The PDK used here is ASAP7 with modified .lib files: the timing, capacitance and power values were changed, while the .lef, .gds and wire RC files are unchanged. All results below are for the modified .lib, and differ from what the original PDK gives.

**src/rtl/rob_pkg.sv**
```systemverilog
// rob_pkg: shared reorder-buffer constants, tag/entry types and tag age compare
package rob_pkg;
  localparam int ROB_DEPTH      = 16;
  localparam int ROB_DEPTH_BITS = 4;
  localparam int PHY_REG_BITS   = 6;
  localparam int LOG_REG_BITS   = 5;
  typedef logic [ROB_DEPTH_BITS:0] rob_tag_t;
  typedef struct packed {
    logic                    valid;
    logic                    done;
    logic                    uses_rw;
    logic [LOG_REG_BITS-1:0] rw_log;
    logic [PHY_REG_BITS-1:0] rw_phy;
    logic [PHY_REG_BITS-1:0] prev_phy;
  } rob_entry_t;
  // a is strictly younger than b when it lies further from the head in program order
  function automatic logic is_younger(rob_tag_t a, rob_tag_t b, rob_tag_t head);
    return rob_tag_t'(a - head) > rob_tag_t'(b - head);
  endfunction
endpackage

```
**src/rtl/reorder_buffer.sv**
```systemverilog
// reorder_buffer: in-order retirement buffer with allocate, writeback, commit and mispredict squash
//   clk, rst_n (sync, active-low)
//   alloc_*     : dispatch request and fields; alloc_ready/alloc_tag back to rename
//   wb_valid/wb_tag : execution completion
//   flush/flush_tag : squash everything younger than the mispredicted branch
//   reg_wr_en, commit_* : head retirement to rename/free list
//   rob_empty, rob_count : occupancy
module reorder_buffer
  import rob_pkg::*;
(
  input  logic                      clk,
  input  logic                      rst_n,
  input  logic                      alloc_valid,
  input  logic                      alloc_uses_rw,
  input  logic [LOG_REG_BITS-1:0]   alloc_rw_log,
  input  logic [PHY_REG_BITS-1:0]   alloc_rw_phy,
  input  logic [PHY_REG_BITS-1:0]   alloc_prev_phy,
  output logic                      alloc_ready,
  output logic [ROB_DEPTH_BITS:0]   alloc_tag,
  input  logic                      wb_valid,
  input  logic [ROB_DEPTH_BITS:0]   wb_tag,
  input  logic                      flush,
  input  logic [ROB_DEPTH_BITS:0]   flush_tag,
  output logic                      reg_wr_en,
  output logic [PHY_REG_BITS-1:0]   commit_reg,
  output logic [LOG_REG_BITS-1:0]   commit_log,
  output logic [PHY_REG_BITS-1:0]   commit_free_phy,
  output logic                      commit_valid,
  output logic                      rob_empty,
  output logic [ROB_DEPTH_BITS:0]   rob_count
);
  rob_entry_t rob [ROB_DEPTH];
  rob_tag_t head, tail;
  logic [ROB_DEPTH_BITS-1:0] head_idx, tail_idx, wb_idx;
  logic [ROB_DEPTH-1:0] kill;
  logic alloc_fire, wb_hit;
  rob_entry_t head_e;
  assign head_idx  = head[ROB_DEPTH_BITS-1:0];
  assign tail_idx  = tail[ROB_DEPTH_BITS-1:0];
  assign wb_idx    = wb_tag[ROB_DEPTH_BITS-1:0];
  assign rob_count = tail - head;
  assign rob_empty = head == tail;
  assign alloc_ready = !rob_count[ROB_DEPTH_BITS] && !flush;
  assign alloc_fire  = alloc_valid && alloc_ready;
  assign alloc_tag   = tail;
  assign head_e       = rob[head_idx];
  assign commit_valid = !rob_empty && head_e.valid && head_e.done;
  assign reg_wr_en    = commit_valid && head_e.uses_rw;
  assign commit_reg      = head_e.rw_phy;
  assign commit_log      = head_e.rw_log;
  assign commit_free_phy = head_e.prev_phy;
  // a tag inside [head, tail) carries the live wrap bit; anything else is a squashed leftover
  assign wb_hit = wb_valid && rob[wb_idx].valid && is_younger(tail, wb_tag, head);
  // rebuild each slot's full tag from its distance to head, then squash (flush_tag, tail)
  always_comb begin
    kill = '0;
    for (int i = 0; i < ROB_DEPTH; i++)
      kill[i] = flush
        && is_younger(head + rob_tag_t'(ROB_DEPTH_BITS'(i) - head_idx), flush_tag, head)
        && is_younger(tail, head + rob_tag_t'(ROB_DEPTH_BITS'(i) - head_idx), head);
  end
  always_ff @(posedge clk) begin
    if (!rst_n) begin
      head <= '0;
      tail <= '0;
      for (int i = 0; i < ROB_DEPTH; i++) begin
        rob[i].valid <= 1'b0;
        rob[i].done  <= 1'b0;
      end
    end else begin
      if (alloc_fire)
        rob[tail_idx] <= '{valid: 1'b1, done: 1'b0, uses_rw: alloc_uses_rw,
                           rw_log: alloc_rw_log, rw_phy: alloc_rw_phy, prev_phy: alloc_prev_phy};
      if (wb_hit) rob[wb_idx].done <= 1'b1;
      if (commit_valid) rob[head_idx].valid <= 1'b0;
      for (int i = 0; i < ROB_DEPTH; i++)
        if (kill[i]) rob[i].valid <= 1'b0;
      head <= head + rob_tag_t'(commit_valid);
      tail <= flush ? flush_tag + rob_tag_t'(1) : tail + rob_tag_t'(alloc_fire);
    end
  end
  a_flush_tag_in_window: assert property (@(posedge clk) disable iff (!rst_n)
    flush |-> is_younger(tail, flush_tag, head));
endmodule

```
**config.mk**
```make
export PLATFORM = asap7
export DESIGN_NAME = reorder_buffer
export DESIGN_NICKNAME = d
export VERILOG_FILES = /design/src/rtl/rob_pkg.sv /design/src/rtl/reorder_buffer.sv
export SDC_FILE = /design/constraint.sdc
export NUM_CORES = 1
export LEC_CHECK = 0
export BUFFER_PORTS_ARGS = -buffer_cell BUFx2_ASAP7_75t_R
export CAP_MARGIN = 20
export CORE_ASPECT_RATIO = 0.6
export CORE_MARGIN = 1
export CORE_UTILIZATION = 49
export CORNER = WC
export DETAILED_ROUTE_END_ITERATION = 12
export HOLD_SLACK_MARGIN = 8.0
export PLACE_DENSITY = 0.67
export SETUP_SLACK_MARGIN = 40.0
export SLEW_MARGIN = 20
export SYNTH_ARGS = -nofsm -noshare
export SYNTH_HDL_FRONTEND = slang
export SYNTH_SLANG_ARGS = --single-unit
export WC_NLDM_LIB_FILES = /design/modified/asap7sc7p5t_AO_RVT_SS_nldm_211120.lib /design/modified/asap7sc7p5t_INVBUF_RVT_SS_nldm_220122.lib /design/modified/asap7sc7p5t_OA_RVT_SS_nldm_211120.lib /design/modified/asap7sc7p5t_SIMPLE_RVT_SS_nldm_211120.lib /design/modified/asap7sc7p5t_SEQ_RVT_SS_nldm_220123.lib
```
**constraint.sdc**
```tcl
# times in ps, capacitances in fF
create_clock -name clk -period 1921 [get_ports clk]
set_input_delay 96.05 -clock clk [delete_from_list [all_inputs] [get_ports clk]]
set_output_delay 96.05 -clock clk [all_outputs]
set_load 2 [all_outputs]
```
**asap7_excerpts/config.mk**
```make
# Excerpt of asap7/config.mk
# The design's config.mk overrides what is set with ?=.
export DONT_USE_CELLS          = *x1p*_ASAP7* *xp*_ASAP7*
export DONT_USE_CELLS          += SDF* ICG*
export PLACE_DENSITY ?= 0.60
export MIN_ROUTING_LAYER       ?= M2
export MIN_CLK_ROUTING_LAYER   ?= M4
export MAX_ROUTING_LAYER       ?= M7
```
**asap7_excerpts/tech.lef**
```lef
# Excerpt of asap7/lef/asap7_tech_1x_201209.lef
LAYER M2
  TYPE ROUTING ;
  DIRECTION HORIZONTAL ;
  WIDTH 0.018 ;
  PITCH 0.045 0.036 ;
END M2
LAYER M3
  TYPE ROUTING ;
  DIRECTION VERTICAL ;
  PITCH 0.036 ;
  WIDTH 0.018 ;
END M3
LAYER M4
  TYPE ROUTING ;
  DIRECTION HORIZONTAL ;
  PITCH 0.048 ;
  WIDTH 0.024 ;
END M4
LAYER M5
  TYPE ROUTING ;
  DIRECTION VERTICAL ;
  PITCH 0.048 ;
  WIDTH 0.024 ;
END M5
LAYER M6
  TYPE ROUTING ;
  DIRECTION HORIZONTAL ;
  PITCH 0.064 ;
  WIDTH 0.032 ;
END M6
LAYER M7
  TYPE ROUTING ;
  DIRECTION VERTICAL ;
  PITCH 0.064 ;
  WIDTH 0.032 ;
  TYPE ROUTING ;
  DIRECTION VERTICAL ;
END M7
# Excerpt of asap7/lef/asap7sc7p5t_28_R_1x_220121a.lef
SITE asap7sc7p5t
  CLASS CORE ;
  SIZE 0.054 BY 0.270 ;
END asap7sc7p5t
```
**asap7_excerpts/setRC.tcl**
```tcl
# Excerpt of asap7/setRC.tcl
# kohm/um and fF/um, for estimates until the routed wires are extracted.
set_layer_rc -layer M2 -resistance 4.62311E-02 -capacitance 1.84542E-01
set_layer_rc -layer M3 -resistance 3.63251E-02 -capacitance 1.53955E-01
set_layer_rc -layer M4 -resistance 2.03083E-02 -capacitance 1.89434E-01
set_layer_rc -layer M5 -resistance 1.93005E-02 -capacitance 1.71593E-01
set_layer_rc -layer M6 -resistance 1.18619E-02 -capacitance 1.76146E-01
set_layer_rc -layer M7 -resistance 1.25311E-02 -capacitance 1.47030E-01
set_wire_rc -signal -resistance 3.23151E-02 -capacitance 1.73323E-01
set_wire_rc -clock -resistance 5.13971E-02 -capacitance 1.44549E-01
```
**asap7_excerpts/modified/cells.lib**
```liberty
/* modified .lib: these are not the original PDK's values */
/* An excerpt, not the whole library; the values are the modified ones that the flow read. Cells:
   for some kinds of gate, the type with the most total area after synthesis of run 1. It also
   covers part of the worst setup path after synthesis of run 1. Some of that path's arcs have their
   delay table, with only the index points near the path's slews and loads. Where several tables fit
   an arc's edges, the slowest sets its delay; tables that set no delay on this path are left out.
   Further tables are examples, with their first few index points only. All files have the units and
   conditions of the first. Other cells, attributes and tables are omitted. */
/* /design/modified/asap7sc7p5t_AO_RVT_SS_nldm_211120.lib (modified) */
library (asap7sc7p5t_AO_RVT_SS_nldm_211120) {
  delay_model : table_lookup;
  capacitive_load_unit (1,ff);
  leakage_power_unit : "1pW";
  time_unit : "1ps";
  voltage_unit : "1V";
  nom_voltage : 0.63;
  lu_table_template (delay_template_7x7_x1) {
    variable_1 : input_net_transition;
    variable_2 : total_output_net_capacitance;
  }
  power_lut_template (power_template_7x7_x1) {
    variable_1 : input_transition_time;
    variable_2 : total_output_net_capacitance;
  }
  cell (AO21x1_ASAP7_75t_R) {
    area : 0.08748;
    leakage_power () {
      value : 2744.38;
    }
    pin (Y) {
      direction : output;
      function : "(A1 * A2) + (B)";
      max_capacitance : 46.08;
      timing () {
        related_pin : "A1";
        timing_sense : positive_unate;
        timing_type : combinational;
        cell_rise (delay_template_7x7_x1) {
          index_1 ("5, 10");
          index_2 ("0.72, 1.44");
          values ( \
            "33.116, 40.1629", \
            "34.8107, 41.8617" \
          );
        }
      }
      internal_power () {
        related_pin : "B";
        when : "(!A1 * !A2)";
        rise_power (power_template_7x7_x1) {
          index_1 ("5, 10");
          index_2 ("0.72, 1.44, 2.88");
          values ( \
            "0.162658, 0.167994, 0.172072", \
            "0.157946, 0.163489, 0.167952" \
          );
        }
      }
    }
    pin (A1) {
      direction : input;
      capacitance : 0.591682;
      rise_capacitance : 0.591682;
      fall_capacitance : 0.583119;
    }
    pin (A2) {
      direction : input;
      capacitance : 0.60749;
      rise_capacitance : 0.607216;
      fall_capacitance : 0.60749;
    }
    pin (B) {
      direction : input;
      capacitance : 0.608512;
      rise_capacitance : 0.604142;
      fall_capacitance : 0.608512;
    }
  }
}
/* /design/modified/asap7sc7p5t_INVBUF_RVT_SS_nldm_220122.lib (modified) */
library (asap7sc7p5t_INVBUF_RVT_SS_nldm_211120) {
  lu_table_template (delay_template_7x7_x1) {
    variable_1 : input_net_transition;
    variable_2 : total_output_net_capacitance;
  }
  cell (BUFx2_ASAP7_75t_R) {
    area : 0.0729;
    leakage_power () {
      value : 3111.74;
    }
    pin (Y) {
      direction : output;
      function : "A";
      max_capacitance : 92.16;
      timing () {
        related_pin : "A";
        timing_sense : positive_unate;
        timing_type : combinational;
        cell_fall (delay_template_7x7_x1) {
          index_1 ("10, 20, 40, 80");
          index_2 ("1.44, 2.88");
          values ( \
            "24.6474, 28.5385", \
            "27.6851, 31.5899", \
            "33.5909, 37.5022", \
            "42.9123, 47.0828" \
          );
        }
      }
    }
    pin (A) {
      direction : input;
      capacitance : 0.562215;
      rise_capacitance : 0.562215;
      fall_capacitance : 0.562076;
    }
  }
  cell (INVx1_ASAP7_75t_R) {
    area : 0.04374;
    leakage_power () {
      value : 629.371;
    }
    pin (Y) {
      direction : output;
      function : "!A";
      max_capacitance : 46.08;
      timing () {
        related_pin : "A";
        timing_sense : negative_unate;
        timing_type : combinational;
        cell_fall (delay_template_7x7_x1) {
          index_1 ("160, 320");
          index_2 ("0.72, 1.44, 2.88");
          values ( \
            "38.354, 51.3277, 70.3081", \
            "51.3366, 69.6149, 96.2832" \
          );
        }
      }
    }
    pin (A) {
      direction : input;
      capacitance : 0.64243;
      rise_capacitance : 0.64243;
      fall_capacitance : 0.641704;
    }
  }
}
/* /design/modified/asap7sc7p5t_OA_RVT_SS_nldm_211120.lib (modified) */
library (asap7sc7p5t_OA_RVT_SS_nldm_211120) {
  lu_table_template (delay_template_7x7_x1) {
    variable_1 : input_net_transition;
    variable_2 : total_output_net_capacitance;
  }
  power_lut_template (power_template_7x7_x1) {
    variable_1 : input_transition_time;
    variable_2 : total_output_net_capacitance;
  }
  cell (OA211x2_ASAP7_75t_R) {
    area : 0.11664;
    leakage_power () {
      value : 3165.06;
    }
    pin (Y) {
      direction : output;
      function : "(A1 * B * C) + (A2 * B * C)";
      max_capacitance : 92.16;
      timing () {
        related_pin : "C";
        timing_sense : positive_unate;
        timing_type : combinational;
        when : "(A1 * A2 * B)";
        cell_fall (delay_template_7x7_x1) {
          index_1 ("10, 20, 40");
          index_2 ("1.44, 2.88");
          values ( \
            "65.4226, 72.6465", \
            "69.2942, 76.5301", \
            "77.8304, 85.0257" \
          );
        }
      }
      internal_power () {
        related_pin : "C";
        when : "(!A1 * A2 * B)";
        rise_power (power_template_7x7_x1) {
          index_1 ("5, 10, 20");
          index_2 ("1.44, 2.88, 5.76");
          values ( \
            "0.184581, 0.189418, 0.196296", \
            "0.183713, 0.188564, 0.195506", \
            "0.182185, 0.187421, 0.194266" \
          );
        }
      }
    }
    pin (A1) {
      direction : input;
      capacitance : 0.438942;
      rise_capacitance : 0.436552;
      fall_capacitance : 0.438942;
    }
    pin (A2) {
      direction : input;
      capacitance : 0.466961;
      rise_capacitance : 0.466961;
      fall_capacitance : 0.466524;
    }
    pin (B) {
      direction : input;
      capacitance : 0.353994;
      rise_capacitance : 0.353994;
      fall_capacitance : 0.349137;
    }
    pin (C) {
      direction : input;
      capacitance : 0.363901;
      rise_capacitance : 0.363901;
      fall_capacitance : 0.357221;
    }
  }
}
/* /design/modified/asap7sc7p5t_SIMPLE_RVT_SS_nldm_211120.lib (modified) */
library (asap7sc7p5t_SIMPLE_RVT_SS_nldm_211120) {
  lu_table_template (delay_template_7x7_x1) {
    variable_1 : input_net_transition;
    variable_2 : total_output_net_capacitance;
  }
  cell (AND2x2_ASAP7_75t_R) {
    area : 0.08748;
    leakage_power () {
      value : 3613.54;
    }
    pin (Y) {
      direction : output;
      function : "(A * B)";
      max_capacitance : 92.16;
      timing () {
        related_pin : "A";
        timing_sense : positive_unate;
        timing_type : combinational;
        cell_rise (delay_template_7x7_x1) {
          index_1 ("5, 10");
          index_2 ("1.44, 2.88");
          values ( \
            "27.4817, 32.992", \
            "28.8665, 34.3742" \
          );
        }
      }
    }
    pin (A) {
      direction : input;
      capacitance : 0.456446;
      rise_capacitance : 0.456446;
      fall_capacitance : 0.445897;
    }
    pin (B) {
      direction : input;
      capacitance : 0.500196;
      rise_capacitance : 0.499686;
      fall_capacitance : 0.500196;
    }
  }
  cell (FAx1_ASAP7_75t_R) {
    area : 0.20412;
    pin (CON) {
      direction : output;
      function : "(!A * !B) + (!A * !CI) + (!B * !CI)";
      max_capacitance : 46.08;
    }
    pin (SN) {
      direction : output;
      function : "(A * B * !CI) + (A * !B * CI) + (!A * B * CI) + (!A * !B * !CI)";
      max_capacitance : 46.08;
      timing () {
        related_pin : "CON";
        timing_sense : negative_unate;
        timing_type : combinational_rise;
        when : "(!A * !B * CI)";
        cell_rise (delay_template_7x7_x1) {
          index_1 ("40, 80, 160");
          index_2 ("1.44, 2.88, 5.76, 11.52");
          values ( \
            "43.7312, 60.7972, 94.5057, 161.757", \
            "57.3112, 77.745, 111.698, 179.038", \
            "74.9163, 102.769, 144.803, 213.454" \
          );
        }
      }
    }
    pin (A) {
      direction : input;
      capacitance : 2.10177;
      rise_capacitance : 2.10177;
      fall_capacitance : 2.09765;
    }
    pin (B) {
      direction : input;
      capacitance : 2.29971;
      rise_capacitance : 2.29844;
      fall_capacitance : 2.29971;
    }
    pin (CI) {
      direction : input;
      capacitance : 1.74512;
      rise_capacitance : 1.73937;
      fall_capacitance : 1.74512;
    }
  }
  cell (MAJx2_ASAP7_75t_R) {
    area : 0.13122;
    leakage_power () {
      value : 4305.04;
    }
    pin (Y) {
      direction : output;
      function : "(A * B) + (A * C) + (B * C)";
      max_capacitance : 92.16;
    }
    pin (A) {
      direction : input;
      capacitance : 0.69485;
      rise_capacitance : 0.694493;
      fall_capacitance : 0.69485;
    }
    pin (B) {
      direction : input;
      capacitance : 1.30779;
      rise_capacitance : 1.29729;
      fall_capacitance : 1.30779;
    }
    pin (C) {
      direction : input;
      capacitance : 1.10328;
      rise_capacitance : 1.10328;
      fall_capacitance : 1.10114;
    }
  }
  cell (NAND2x1_ASAP7_75t_R) {
    area : 0.08748;
    leakage_power () {
      value : 989.303;
    }
    pin (Y) {
      direction : output;
      function : "(!A) + (!B)";
      max_capacitance : 46.08;
      timing () {
        related_pin : "A";
        timing_sense : negative_unate;
        timing_type : combinational;
        cell_rise (delay_template_7x7_x1) {
          index_1 ("5, 10");
          index_2 ("0.72, 1.44");
          values ( \
            "19.0212, 25.0526", \
            "21.1105, 27.1937" \
          );
        }
      }
    }
    pin (A) {
      direction : input;
      capacitance : 1.20237;
      rise_capacitance : 1.20237;
      fall_capacitance : 1.16015;
    }
    pin (B) {
      direction : input;
      capacitance : 1.20178;
      rise_capacitance : 1.20166;
      fall_capacitance : 1.20178;
    }
  }
  cell (NOR2x1_ASAP7_75t_R) {
    area : 0.08748;
    leakage_power () {
      value : 1947.64;
    }
    pin (Y) {
      direction : output;
      function : "(!A * !B)";
      max_capacitance : 46.08;
      timing () {
        related_pin : "A";
        timing_sense : negative_unate;
        timing_type : combinational;
        cell_rise (delay_template_7x7_x1) {
          index_1 ("5, 10, 20");
          index_2 ("0.72, 1.44");
          values ( \
            "12.5502, 16.7353", \
            "14.0191, 18.2353", \
            "16.562, 20.8096" \
          );
        }
      }
    }
    pin (A) {
      direction : input;
      capacitance : 1.31629;
      rise_capacitance : 1.27833;
      fall_capacitance : 1.31629;
    }
    pin (B) {
      direction : input;
      capacitance : 1.33792;
      rise_capacitance : 1.33792;
      fall_capacitance : 1.3355;
    }
  }
  cell (OR2x2_ASAP7_75t_R) {
    area : 0.08748;
    pin (Y) {
      direction : output;
      function : "(A) + (B)";
      max_capacitance : 92.16;
      timing () {
        related_pin : "A";
        timing_sense : positive_unate;
        timing_type : combinational;
        cell_rise (delay_template_7x7_x1) {
          index_1 ("40, 80, 160");
          index_2 ("1.44, 2.88, 5.76");
          values ( \
            "47.0936, 53.5, 65.1986", \
            "60.6342, 67.1852, 78.9672", \
            "79.7796, 86.773, 98.6184" \
          );
        }
      }
    }
    pin (A) {
      direction : input;
      capacitance : 0.643326;
      rise_capacitance : 0.631914;
      fall_capacitance : 0.643326;
    }
    pin (B) {
      direction : input;
      capacitance : 0.662077;
      rise_capacitance : 0.662077;
      fall_capacitance : 0.660708;
    }
  }
  cell (OR3x1_ASAP7_75t_R) {
    area : 0.08748;
    leakage_power () {
      value : 1081.57;
    }
    pin (Y) {
      direction : output;
      function : "(A) + (B) + (C)";
      max_capacitance : 46.08;
    }
    pin (A) {
      direction : input;
      capacitance : 0.746883;
      rise_capacitance : 0.746883;
      fall_capacitance : 0.745877;
    }
    pin (B) {
      direction : input;
      capacitance : 0.694828;
      rise_capacitance : 0.68586;
      fall_capacitance : 0.694828;
    }
    pin (C) {
      direction : input;
      capacitance : 0.695537;
      rise_capacitance : 0.683386;
      fall_capacitance : 0.695537;
    }
  }
  cell (XNOR2x2_ASAP7_75t_R) {
    area : 0.16038;
    leakage_power () {
      value : 4624.74;
    }
    pin (Y) {
      direction : output;
      function : "(A * B) + (!A * !B)";
      max_capacitance : 92.16;
      timing () {
        related_pin : "A";
        timing_sense : positive_unate;
        timing_type : combinational;
        when : "B";
        cell_rise (delay_template_7x7_x1) {
          index_1 ("5, 10");
          index_2 ("1.44, 2.88, 5.76");
          values ( \
            "29.9701, 35.5011, 45.0577", \
            "31.2139, 36.7468, 46.3043" \
          );
        }
      }
    }
    pin (A) {
      direction : input;
      capacitance : 0.938279;
      rise_capacitance : 0.937432;
      fall_capacitance : 0.938279;
    }
    pin (B) {
      direction : input;
      capacitance : 0.893143;
      rise_capacitance : 0.893143;
      fall_capacitance : 0.804594;
    }
  }
}
/* /design/modified/asap7sc7p5t_SEQ_RVT_SS_nldm_220123.lib (modified) */
library (asap7sc7p5t_SEQ_RVT_SS_nldm_220123) {
  lu_table_template (delay_template_7x7) {
    variable_1 : input_net_transition;
    variable_2 : total_output_net_capacitance;
  }
  power_lut_template (passive_power_template_7x1) {
    variable_1 : input_transition_time;
  }
  cell (DFFHQNx1_ASAP7_75t_R) {
    area : 0.2916;
    leakage_power () {
      value : 4627.91;
    }
    pin (QN) {
      direction : output;
      function : "IQN";
      max_capacitance : 46.08;
      timing () {
        related_pin : "CLK";
        timing_sense : non_unate;
        timing_type : rising_edge;
        cell_rise (delay_template_7x7) {
          index_1 ("5, 10, 20");
          index_2 ("0.72, 1.44");
          values ( \
            "63.382, 70.4119", \
            "65.0445, 72.0696", \
            "68.4302, 75.4509" \
          );
        }
      }
    }
    pin (CLK) {
      direction : input;
      capacitance : 0.513634;
      rise_capacitance : 0.513552;
      fall_capacitance : 0.513634;
      internal_power () {
        when : "(!D * !QN)";
        fall_power (passive_power_template_7x1) {
          index_1 ("5, 10, 20");
          values ( \
            "0.577667, 0.574975, 0.569731" \
          );
        }
      }
    }
    pin (D) {
      direction : input;
      capacitance : 0.603435;
      rise_capacitance : 0.603435;
      fall_capacitance : 0.596456;
    }
    ff (IQN,IQNN) {
      clocked_on : "CLK";
      next_state : "!D";
    }
  }
}
```
Results with the modified .lib:
# Word-level counts from Yosys, hierarchy flattened
# Memory sizes are Yosys's and may differ from the RTL's. A register that Yosys moved wholly into a read port is not among the register bits.
# Index checks and enable logic that the tools add are counted.
# Widths: inputs -> output; s select.
[word_totals] n_memories=1 input_bits=33 out_inout_bits=31 elab_cells=229 reg_bits=10 ram_bits=320
[op_classes] n_addsub=54 eq_ne=1 bitwise=16 reduce_logical=43 n_mux=79 n_lt_le_gt_ge=33
[memory_table] name="rob" depth=16 word_bits=20 read_ports=2 rd_ports_with_merged_regs=1 wr=18 line_no="reorder_buffer.sv:32" rtl="rob_entry_t rob [ROB_DEPTH];"
[ops] operator="$gt 5x5->1" count=33
[ops] operator="$sub 5x5->5" count=19
[ops] operator="$add 5x5->5" count=16
[ops] operator="$mux 1" count=74
[ops] operator="$sub 4x4->5 const A" count=8
[ops] operator="$logic_and 1x1->1" count=39
[ops] operator="$mux 20" count=1
[ops] operator="$reduce_or 20->1" count=1
[ops] operator="$sub 3x4->5 const A" count=4
[ops] operator="$or 1x1->1" count=16
[ops] operator="$add 5x1->5" count=2
[ops] operator="$sub 1x4->5 const A" count=2
[ops] operator="$sub 2x4->5 const A" count=2
[ops] operator="$mux 4" count=2
[ops] operator="$add 5x1->5 const B" count=1
[ops] operator="$eq 5x5->1" count=1
[ops] operator="$mux 5" count=1
[ops] operator="$logic_not 1->1" count=3
[ops] operator="$mux 3" count=1

# Longest topological paths before layout
# Gate-level depths: netlist of run 1.
[depth] word_depth=11 ltp_mapped=18 ltp_nobuf=13

# Least setup slack after synthesis of run 1
# Ideal clock, no wire load.
[synth_timing] path_kind="register to register" from="reg head[0]" to="mem rob[14][19] in the netlist's numbering" n_path_buf=7 synth_period_minus_slack_ps=1079.4 setup_ps=7.5 stages_incl_launch_ff=18 t_arrival_ps=1072.0 path_slack_ps=841.6 required_time_ps=1913.5 path_cell_list="DFFHQNx1 -> BUFx6f -> BUFx2 -> BUFx2 -> BUFx2 -> BUFx2 -> BUFx2 -> OR2x2 -> FAx1 -> INVx1 -> OA211x2 -> OR3x1 -> MAJx2 -> MAJx2 -> MAJx2 -> OR3x1 -> OA211x2 -> BUFx2"
[synth_lines] item="start: declaration" line_no="reorder_buffer.sv:33" rtl="rob_tag_t head, tail;"
[synth_lines] item="start signal: assignment" line_no="reorder_buffer.sv:78" rtl="head <= head + rob_tag_t'(commit_valid);"
[synth_lines] item="end: declaration" line_no="reorder_buffer.sv:32"

# Use of the excerpt's cells after synthesis of run 1
[synth_cells_by_type] cell="DFFHQNx1" count=330 total_area_um2=96.228
[synth_cells_by_type] cell="AO21x1" count=374 total_area_um2=32.718
[synth_cells_by_type] cell="OA211x2" count=167 total_area_um2=19.479
[synth_cells_by_type] cell="NAND2x1" count=212 total_area_um2=18.546
[synth_cells_by_type] cell="NOR2x1" count=178 total_area_um2=15.571
[synth_cells_by_type] cell="BUFx2" count=165 total_area_um2=12.028
[synth_cells_by_type] cell="AND2x2" count=104 total_area_um2=9.098
[synth_cells_by_type] cell="INVx1" count=197 total_area_um2=8.617
[synth_cells_by_type] cell="OR3x1" count=63 total_area_um2=5.511
[synth_cells_by_type] cell="XNOR2x2" count=29 total_area_um2=4.651
[synth_cells_by_type] cell="OR2x2" count=43 total_area_um2=3.762
[synth_cells_by_type] cell="MAJx2" count=24 total_area_um2=3.149
[synth_cells_by_type] cell="FAx1" count=6 total_area_um2=1.225
[synth_cells_by_type] cell="other types (39)" count=350 total_area_um2=39.293
[synth_cells_by_type] cell="total" count=2242 total_area_um2=269.876

# Slew, load and delay along the worst setup path after synthesis of run 1
# Ideal clock, no wire load.
[synth_path_start] path_kind="register to register" launch_clock_arrival_ps=0.0
[synth_path_arcs] cell="DFFHQNx1" arc="CLK -> QN" edge_in_out="rise -> rise" input_transition_ps=0.0 load_cap_fF=1.24 arc_delay_ps=66.8
[synth_path_arcs] cell="BUFx6f" arc="A -> Y" edge_in_out="rise -> rise" input_transition_ps=33.2 load_cap_fF=6.45 arc_delay_ps=29.4
[synth_path_arcs] cell="BUFx2" arc="A -> Y" edge_in_out="rise -> rise" input_transition_ps=18.4 load_cap_fF=8.67 arc_delay_ps=45.1
[synth_path_arcs] cell="BUFx2" arc="A -> Y" edge_in_out="rise -> rise" input_transition_ps=56.0 load_cap_fF=6.36 arc_delay_ps=48.6
[synth_path_arcs] cell="BUFx2" arc="A -> Y" edge_in_out="rise -> rise" input_transition_ps=42.9 load_cap_fF=5.62 arc_delay_ps=43.7
[synth_path_arcs] cell="BUFx2" arc="A -> Y" edge_in_out="rise -> rise" input_transition_ps=38.3 load_cap_fF=11.38 arc_delay_ps=58.2
[synth_path_arcs] cell="BUFx2" arc="A -> Y" edge_in_out="rise -> rise" input_transition_ps=72.0 load_cap_fF=6.08 arc_delay_ps=51.3
[synth_path_arcs] cell="OR2x2" arc="A -> Y" edge_in_out="rise -> rise" input_transition_ps=41.6 load_cap_fF=1.74 arc_delay_ps=49.0
[synth_path_arcs] cell="FAx1" arc="CI -> CON" edge_in_out="rise -> fall" input_transition_ps=23.9 load_cap_fF=4.13 arc_delay_ps=69.6
[synth_path_arcs] cell="FAx1" arc="CON -> SN" edge_in_out="fall -> rise" input_transition_ps=132.2 load_cap_fF=3.20 arc_delay_ps=98.5
[synth_path_arcs] cell="INVx1" arc="A -> Y" edge_in_out="rise -> fall" input_transition_ps=199.9 load_cap_fF=0.82 arc_delay_ps=43.5
[synth_path_arcs] cell="OA211x2" arc="B -> Y" edge_in_out="fall -> fall" input_transition_ps=53.0 load_cap_fF=0.70 arc_delay_ps=76.3
[synth_path_arcs] cell="OR3x1" arc="C -> Y" edge_in_out="fall -> fall" input_transition_ps=23.8 load_cap_fF=2.20 arc_delay_ps=68.7
[synth_path_arcs] cell="MAJx2" arc="C -> Y" edge_in_out="fall -> fall" input_transition_ps=40.0 load_cap_fF=2.58 arc_delay_ps=67.9
[synth_path_arcs] cell="MAJx2" arc="B -> Y" edge_in_out="fall -> fall" input_transition_ps=30.5 load_cap_fF=1.10 arc_delay_ps=60.7
[synth_path_arcs] cell="MAJx2" arc="C -> Y" edge_in_out="fall -> fall" input_transition_ps=21.5 load_cap_fF=0.69 arc_delay_ps=53.1
[synth_path_arcs] cell="OR3x1" arc="B -> Y" edge_in_out="fall -> fall" input_transition_ps=18.9 load_cap_fF=0.36 arc_delay_ps=51.1
[synth_path_arcs] cell="OA211x2" arc="C -> Y" edge_in_out="fall -> fall" input_transition_ps=18.4 load_cap_fF=0.56 arc_delay_ps=64.3
[synth_path_arcs] cell="BUFx2" arc="A -> Y" edge_in_out="fall -> fall" input_transition_ps=23.0 load_cap_fF=0.60 arc_delay_ps=26.3
[synth_path_end] t_arrival_ps=1072.0 required_time_ps=1913.5 path_slack_ps=841.6

Results with the modified .lib:
==> results of run 1 <==
final cells by class:
class | instances | area (sq um)
fillers | 2830 | 269
flip-flops and latches | 330 | 96.3
inverters | 204 | 9.32
clock inverters | 4 | 0.321
clock buffers | 27 | 7.46
well taps | 168 | 4.90
multi-input cells | 1508 | 149
repair buffers | 118 | 11.3
worst max path at each step:
| stage | startpoint | endpoint | slack, ps | cells past startpoint |
|---|---|---|---|---|
| 6_report | head[0] | commit_free_phy[4] | 674 | 14 |
| 5_1_grt | head[0] | commit_free_phy[4] | 663 | 14 |
| 3_5_place_dp | head[1] | rob[11][18] | 768 | 9 |
| 3_3_place_gp | head[1] | rob[12][3] | 790 | 10 |
| 2_1_floorplan | head[0] | rob[14][19] | 842 | 17 |
| 4_1_cts | head[0] | commit_free_phy[4] | 746 | 10 |
routing by layer:
layer  vias up  track usage [%]  wire [um]
M4         137             5.06       1060
M3        1557             22.1       2990
M6           0                0          1
M7           -                0          0
M1        7429                -          -
M5           4             1.16        111
M2       11300             33.0       2850
state kept, by name, summed over array words and instances (netlist names):
| register | flops |
|---|---|
| rob | 320 |
| alloc_tag | 5 |
| head | 5 |
cells in the final DEF, fill, tap and decap left out, types with 29 or more instances in the layout:
cell type,netlist,layout
AND2x2,104,104
AND3x1,63,63
AO21x1,374,374
BUFx2,165,97
DFFHQNx1,330,326
INVx1,197,193
NAND2x1,212,212
NOR2x1,178,178
OA211x2,167,167
OA21x2,100,100
OR2x2,43,43
OR3x1,63,63
XNOR2x2,29,29
per-stage QoR:
| step | power, mW | hold slack, ps | area (sq um) |
|---|---|---|---|
| 2_1_floorplan | 0.420 | 82.3 | 270 |
| 3_5_place_dp | 0.438 | 86.1 | 268 |
| 4_1_cts | 0.617 | 43.4 | 276 |
| 6_report | 0.618 | 49.2 | 278 |
| 3_3_place_gp | 0.437 | 84.8 | 267 |
| 5_1_grt | 0.629 | 45.1 | 278 |
cells by family after synthesis:
kind of cell	count (synthesis)	synth area share [%]
AOI/OAI and AO/OA	729	27.6
xor gates and xnor gates	36	2.14
adders and majority gates	30	1.62
buffers and inverters	404	9.25
DFF	330	35.7
and+or+nand+nor	713	23.8
power breakdown:
group	switching, mW	internal, mW	leakage (nW)	total [mW]
registers	0.0219	0.261	1450	0.284
clock network	0.0618	0.123	269	0.185
logic	0.0463	0.0994	3590	0.149
total	0.130	0.483	5310	0.618
synthesized netlist by cell type (all sizes together):
library cell	count	area, sq um
AO21	374	32.7
DFFHQN	330	96.2
NAND2	213	18.7
INV	204	9.17
BUF	200	15.8
NOR2	178	15.6
OA211	167	19.5
AND2	104	9.10
OA21	100	10.2
AND3	64	5.61
OR3	63	5.51
OR2	45	3.99
XNOR2	30	4.83
AND4	25	2.58
MAJ	24	3.15
OAI21	24	2.80
AOI21	13	1.52
AO32	12	1.40
AO33	10	1.46
AO221	7	1.02
OR4	7	0.729
FA	6	1.22
NAND3	6	1.22
OA22	6	0.875
XOR2	6	0.962
AND5	4	0.642
OR5	4	0.481
AOI211	3	0.525
AO22	2	0.262
OA221	2	0.467
OA222	2	0.350
OA31	2	0.437
OAI22	2	0.292
AO211	1	0.233
AOI221	1	0.204
AOI22	1	0.146
==> metrics.md, run 1 <==
| Metric | Value |
|---|---|
| Post-CTS Resized | `0` |
| Hold Path Depth | `2` |
| Clock sink count | `330` |
| Library cells used by synthesis | `52` |
| Boundary pin count | `64` |
| Total Wirelength | `7.01 mm` |
| Pre-CTS WS | `768 ps` |
| Post-CTS setup buffers | `0` |
| PortBufs | `63` |
| Slew @ Worst Pin | `265 ps` |
| Post-Place Cells | `2,316` |
| DIE AREA | `652 sq um` |
| Hold buffer count at CTS | `0` |
| Die Y | `20.2 um` |
| Core ar. | `547 sq um` |
| Crit-path max cell delay | `105 ps` |
| Drt pass-1 iters | `4` |
| Final worst path period need | `1247 ps` |
| Vias per cell | `8.67` |
| R2R depth | `11` |
| Root Buffer | `BUFx8` |
| Synth Area per Inst | `0.120 sq um` |
| CTS max path bufs | `3` |
| CTS tree | `done` |
| Reg-to-Reg End | `rob[15][0]` |
| Max-cap violation count | `0` |
| CTS H-Tree Depth | `1` |
| GPL Wtd Cong | `0.600` |
| Cells after Synth | `2,242` |
| Worst vdd ir | `1350 uV` |
| CP startpoint kind | `flop` |
| Pin count of the biggest net entering global routing | `131` |
| Layout Area Growth over Synthesis | `3.14%` |
| Max stage delay cell, worst path | `BUFx2` |
| Total CTS buffers | `18` |
| Finished Core Util | `50.9%` |
| Worst setup EP type | `output pin` |
| Final slew viol count | `0` |
| R2R Setup Slk | `752 ps` |
| Period utilisation layout | `64.9%` |
| # DRC | `0` |
| PD cells | `2220 nW/um^2` |
| Initial Utilization | `49.3%` |
| Setup WS post-layout | `674 ps` |
| Die width | `32.3 um` |
| Setup TNS | `0 ps` |
| Crit Path Category | `flop to output pin` |
| Clock-pin slew on the worst setup and hold paths | `24 ps` |
| Critical Path RT | `1825 ps` |
| Share of cells above drive strength 1 | `30.6%` |
| Gr usage total | `12.5%` |
| CP max FO | `77` |
| Synth Net Count | `2,281` |
| Detailed placement HPWL | `4.64 mm` |
| Worst Hold End | `head[4]` |
| First-pass GRT wire length | `10.2 mm` |
| Yosys reg bits | `330` |
| Mapped Area | `270 sq um` |
| Sequential area share after synthesis | `35.7%` |
| Hold WC Path Type | `input port to flop` |
| Status | `complete, no violations` |
| Initial DRC count | `545` |
| Final Hold Viols | `0` |
| Setup Viol. Count Final | `0` |
| Final Non-Filler Cells | `2,359` |
| Crit path DAT | `1151 ps` |
| Hold Path Origin | `rst_n` |
| Antenna cell count | `0` |
| CP cell instances | `BUFx2 > BUFx5 > BUFx12f > BUFx24 > BUFx5 > BUFx10 > BUFx24 > BUFx24 > NAND2x1 > OA211x2 > OR3x1 > AND3x1 > AO21x1 > BUFx2` |
| Top cell family by delay on the critical path | `buffers and inverters` |
| Synth warn | `1` |
| FP Rows | `67` |
| DR vias | `20,400` |
| Layout Nets | `2,219` |
| Fmax | `802 MHz` |
| Worst r2r src | `head[1]` |
| Worst Path Buf+Inv | `9` |
| Clock Skew | `13.9 ps` |
| RSZ-0062 raised after global routing | `false` |
| Leak Pwr | `5310 nW` |
| Overflow left after global routing | `0` |
| Vias in the first global route | `17,300` |
| Clk Latency, worst-skew pair | `110 ps` |
| Crit path top cell by count | `BUFx24` |
| Post-DRT Antenna Nets | `0` |
| Slew HR | `17.3%` |
| WL/cell | `2.97 um` |
(Power assumes the default switching activity.)
==> inputs of run 2 (changes only) <==
==> constraint.sdc (replaced) <==
# times in ps, capacitances in fF
create_clock -name clk -period 1160 [get_ports clk]
set_input_delay 58 -clock clk [delete_from_list [all_inputs] [get_ports clk]]
set_output_delay 58 -clock clk [all_outputs]
set_load 2 [all_outputs]
Results with the modified .lib:
==> metrics.md, run 2 (synthesis results as in run 1) <==
| Metric | Value |
|---|---|
| Status | `complete, no violations` |
| Boundary pin count | `64` |
| Post-CTS Resized | `0` |
| Worst Path Buf+Inv | `4` |
| Top layer in use | `M6` |
| Crit Path Category | `flop to output pin` |
| Gr usage total | `12.3%` |
| Root Buffer | `BUFx8` |
| Max stage delay cell, worst path | `DFFHQNx3` |
| DR WL M3 | `2.92 mm` |
| Final worst path period need | `1031 ps` |
| Slew HR | `19.8%` |
| Max-cap violation count | `0` |
| Die width | `32.3 um` |
| Core ar. | `547 sq um` |
| Drt pass-1 iters | `4` |
| Clock Skew | `12.0 ps` |
| Sum of routed wire segments on M2 | `2.76 mm` |
| Leak Pwr | `5230 nW` |
| Crit-path max cell delay | `167 ps` |
| # DRC | `0` |
| Die Y | `20.2 um` |
| CP max FO | `52` |
| Detailed placement HPWL | `4.33 mm` |
| CP cell instances | `BUFx3 > BUFx3 > NAND2x1 > OA211x2 > OA221x2 > OA211x2 > AO21x1 > BUFx2 > OA21x2 > BUFx2` |
| CTS H-Tree Depth | `1` |
| Most common cell after layout, fill and taps aside | `AO21x1` |
| CTS max path bufs | `3` |
| Vias in the first global route | `17,300` |
| Vias per cell | `8.55` |
| FP Rows | `67` |
| Share of cells above drive strength 1 | `30.5%` |
| WL/cell | `2.91 um` |
| Top reg by flops | `rob` |
| Wire length on M4 | `1.07 mm` |
| GPL Wtd Cong | `0.601` |
| Most frequent cells in the layout | `AO21x1 (374), DFFHQNx1 (326), NAND2x1 (212), INVx1 (193), NOR2x1 (178)` |
| Top cell family by delay on the critical path | `compound AO/OA/AOI/OAI gates` |
| Total CTS buffers | `18` |
| Layout Area Growth over Synthesis | `2.67%` |
| Setup TNS | `0 ps` |
| Worst setup EP type | `output pin` |
| Final slew viol count | `0` |
| Clock sink count | `330` |
| DR vias | `20,100` |
| PortBufs | `63` |
| Final Hold Viols | `0` |
| Critical Path RT | `1102 ps` |
| Layout Nets | `2,214` |
| Antenna cell count | `0` |
| Setup Viol. Count Final | `0` |
| Clock-pin slew on the worst setup and hold paths | `24 ps` |
| Clk Latency, worst-skew pair | `108 ps` |
| Slew @ Worst Pin | `257 ps` |
| CP startpoint kind | `flop` |
| Post-Place Cells | `2,312` |
| Total Wirelength | `6.86 mm` |
| Hold WC Path Type | `input port to flop` |
| Period utilisation layout | `88.9%` |
| PD cells | `3560 nW/um^2` |
| Pin count of the biggest net entering global routing | `86` |
| Crit path DAT | `973 ps` |
| Final Non-Filler Cells | `2,355` |
| DIE AREA | `652 sq um` |
| First-pass GRT wire length | `10.1 mm` |
| Worst vdd ir | `1600 uV` |
| Post-DRT Antenna Nets | `0` |
| CTS tree | `done` |
| Initial DRC count | `487` |
| Overflow left after global routing | `0` |
| RSZ-0062 raised after global routing | `false` |
| Initial Utilization | `49.3%` |
| Fmax | `970 MHz` |
| Max FFs per register | `320` |
## run 2: what timing repair did
item	4_1_cts	5_1_grt
endpoints found under the hold margin	2	0
setup buffers	0	0
hold buffers	1	0
## run 2: metrics by stage
stage | power (mW) | util, % | worst slack, ps | hold slack [ps] | area (sq um)
floorplan | 0.692 | - | 80.6 | 82.3 | 270
global placement | 0.718 | 48.9 | 196 | 85.2 | 267
detailed placement | 0.720 | 48.9 | 186 | 86.0 | 268
CTS | 0.986 | 50.3 | 141 | 8.97 | 275
global route | 1.01 | 50.7 | 105 | 10.9 | 277
finish | 0.987 | 50.7 | 129 | 15.6 | 277
## run 2: worst reg2reg max path: cells and delay by family (launching register included)
kind,cells,stage delay (ps)
flip-flops,1,175
adder cells (fa/ha/maj),3,277
XOR/XNOR,1,102
buffers and inverters,1,80
AO/OA/AOI/OAI,2,159
AND/OR/NAND/NOR,3,197
## run 2: power breakdown
group	switching [mW]	total, mW	internal [mW]
Combinational	0.0749	0.242	0.164
Sequential	0.0360	0.469	0.432
Clock	0.105	0.275	0.170
## run 2: final timing paths
path,cells past startpoint,slack (ps),end,start
worst max-delay path,10,129,reg_wr_en,head[0]
worst min-delay path,3,16,head[1],rst_n
worst max register to register,10,158,rob[4][19],head[0]
worst min register to register,1,86,rob[10][14],rob[10][14]
## run 2: layer usage
metal  up-vias  global-route usage [%]
M1        7421                       -
M5           2                    1.15
M6           0                       0
M3        1580                    22.1
M2       11000                    32.0
M7           -                       0
M4         130                    5.22
## run 2: cell type report
| class | instances | area, sq um |
|---|---|---|
| sequential | 330 | 96.3 |
| multi-input combinational | 1508 | 149 |
| clock inverter | 8 | 1.17 |
| clock buffer | 24 | 6.24 |
| fill | 2790 | 270 |
| inverter | 204 | 9.32 |
| timing repair buffer | 113 | 10.5 |
| tap | 168 | 4.90 |
==> inputs of run 3 (changes only) <==
==> constraint.sdc (replaced) <==
# times in ps, capacitances in fF
create_clock -name clk -period 1160 [get_ports clk]
set_input_delay 174 -clock clk [delete_from_list [all_inputs] [get_ports clk]]
set_output_delay 174 -clock clk [all_outputs]
set_load 2 [all_outputs]
Results with the modified .lib:
==> metrics.md, run 3 (synthesis results as in run 1) <==
| Metric | Value |
|---|---|
| GR Util M4 | `4.08%` |
| Clock-pin slew on the worst setup and hold paths | `25 ps` |
| Slew @ Worst Pin | `264 ps` |
| GPL Wtd Cong | `0.614` |
| Setup WS post-layout | `157 ps` |
| Post-CTS setup buffers | `0` |
| Share of cells above drive strength 1 | `30.6%` |
| Die width | `32.3 um` |
| Worst setup EP type | `output pin` |
| Pin count of the biggest net entering global routing | `86` |
| Clk Latency, worst-skew pair | `108 ps` |
| Critical Path RT | `986 ps` |
| Gr busiest metal | `M2` |
| Root Buffer | `BUFx8` |
| GR Util M3 | `21.9%` |
| Final Hold Viols | `0` |
| PD cells | `3600 nW/um^2` |
| CTS max path bufs | `3` |
| CP max FO | `81` |
| Antenna cell count | `0` |
| Top reg by flops | `rob` |
| Final slew viol count | `0` |
| Post-CTS Resized | `0` |
| Finished Core Util | `50.5%` |
| Vias in the first global route | `17,500` |
| Fmax | `997 MHz` |
| Gr usage total | `12.2%` |
| Post-DRT Antenna Nets | `0` |
| Layout Nets | `2,217` |
| Core ar. | `547 sq um` |
| Initial DRC count | `625` |
| Initial Utilization | `49.3%` |
| Most frequent cells in the layout | `AO21x1 (374), DFFHQNx1 (326), NAND2x1 (212), INVx1 (193), NOR2x1 (178)` |
| Boundary pin count | `64` |
| PortBufs | `63` |
| CTS tree | `done` |
| Die Y | `20.2 um` |
| Slew HR | `17.5%` |
| DIE AREA | `652 sq um` |
| Crit path DAT | `829 ps` |
| Leak Pwr | `5150 nW` |
| RSZ-0062 raised after global routing | `false` |
| Setup TNS | `0 ps` |
| CP startpoint kind | `flop` |
| Total CTS buffers | `18` |
| Hold WC Path Type | `flop to flop` |
| M2 usage | `32.6%` |
| Max-cap violation count | `0` |
| Hold buffer count at CTS | `0` |
| Detailed placement HPWL | `4.37 mm` |
| Clock Skew | `14.1 ps` |
| Overflow left after global routing | `0` |
| WL/cell | `2.88 um` |
| Max FFs per register | `320` |
| Crit Path Category | `flop to output pin` |
| Drt pass-1 iters | `4` |
| Worst vdd ir | `1590 uV` |
| Total Wirelength | `6.78 mm` |
| Pre-CTS WS | `165 ps` |
| Vias per cell | `8.56` |
| FP Rows | `67` |
| Setup Viol. Count Final | `0` |
| # DRC | `0` |
| Final worst path period need | `1003 ps` |
| DR vias | `20,200` |
| Layout Area Growth over Synthesis | `2.38%` |
| Most common cell after layout, fill and taps aside | `AO21x1` |
| Status | `complete, no violations` |
| Clock sink count | `330` |
| CTS H-Tree Depth | `1` |
| First-pass GRT wire length | `10.1 mm` |
| Period utilisation layout | `86.5%` |
run 3: cell type report:
type / count / area, sq um
clock inverter: 6 / 0.962
clock buffer: 26 / 6.62
tap: 168 / 4.90
inverter: 204 / 9.32
fill: 2793 / 271
sequential: 330 / 96.3
multi-input combinational: 1508 / 149
timing repair buffer: 116 / 9.48
run 3: critical path: stages, from the launching register on:
cell and delay, ps:
DFFHQNx3 112, BUFx5 112, BUFx5 123, NAND2x1 34, OA211x2 78, OA21x2 50, AO21x1 47, AO21x1 57
BUFx2 37
run 3: per-stage QoR:
stage | area, sq um | instances | total power [mW] | hold slack, ps
2_1_floorplan | 270 | 2242 | 0.692 | 82.3
3_3_place_gp | 268 | 2318 | 0.719 | 89.6
3_5_place_dp | 268 | 2318 | 0.721 | 91.8
4_1_cts | 275 | 2350 | 0.996 | 91.9
5_1_grt | 276 | 2358 | 1.01 | 95.3
6_report | 276 | 2358 | 0.995 | 90.7
run 3: worst paths after layout:
kind                     from             to  depth (start not counted)  slack [ps]
setup / recovery      head[0]  commit_log[2]                          8         157
hold / removal    rob[10][14]    rob[10][14]                          1          91
setup reg to reg      head[0]    rob[10][19]                         13         212
hold reg to reg   rob[10][14]    rob[10][14]                          1          91
run 3: routing by layer:
layer  up-vias  routed length, um
M1        7428                  -
M7           -                  0
M4         141                971
M5           0                132
M3        1597               2900
M2       11000               2780
M6           0                  0
run 3: power breakdown:
part / switching [mW] / internal, mW / leakage (nW)
Clock: 0.103 / 0.180 / 240
Combinational: 0.0760 / 0.164 / 3460
Sequential: 0.0354 / 0.432 / 1450
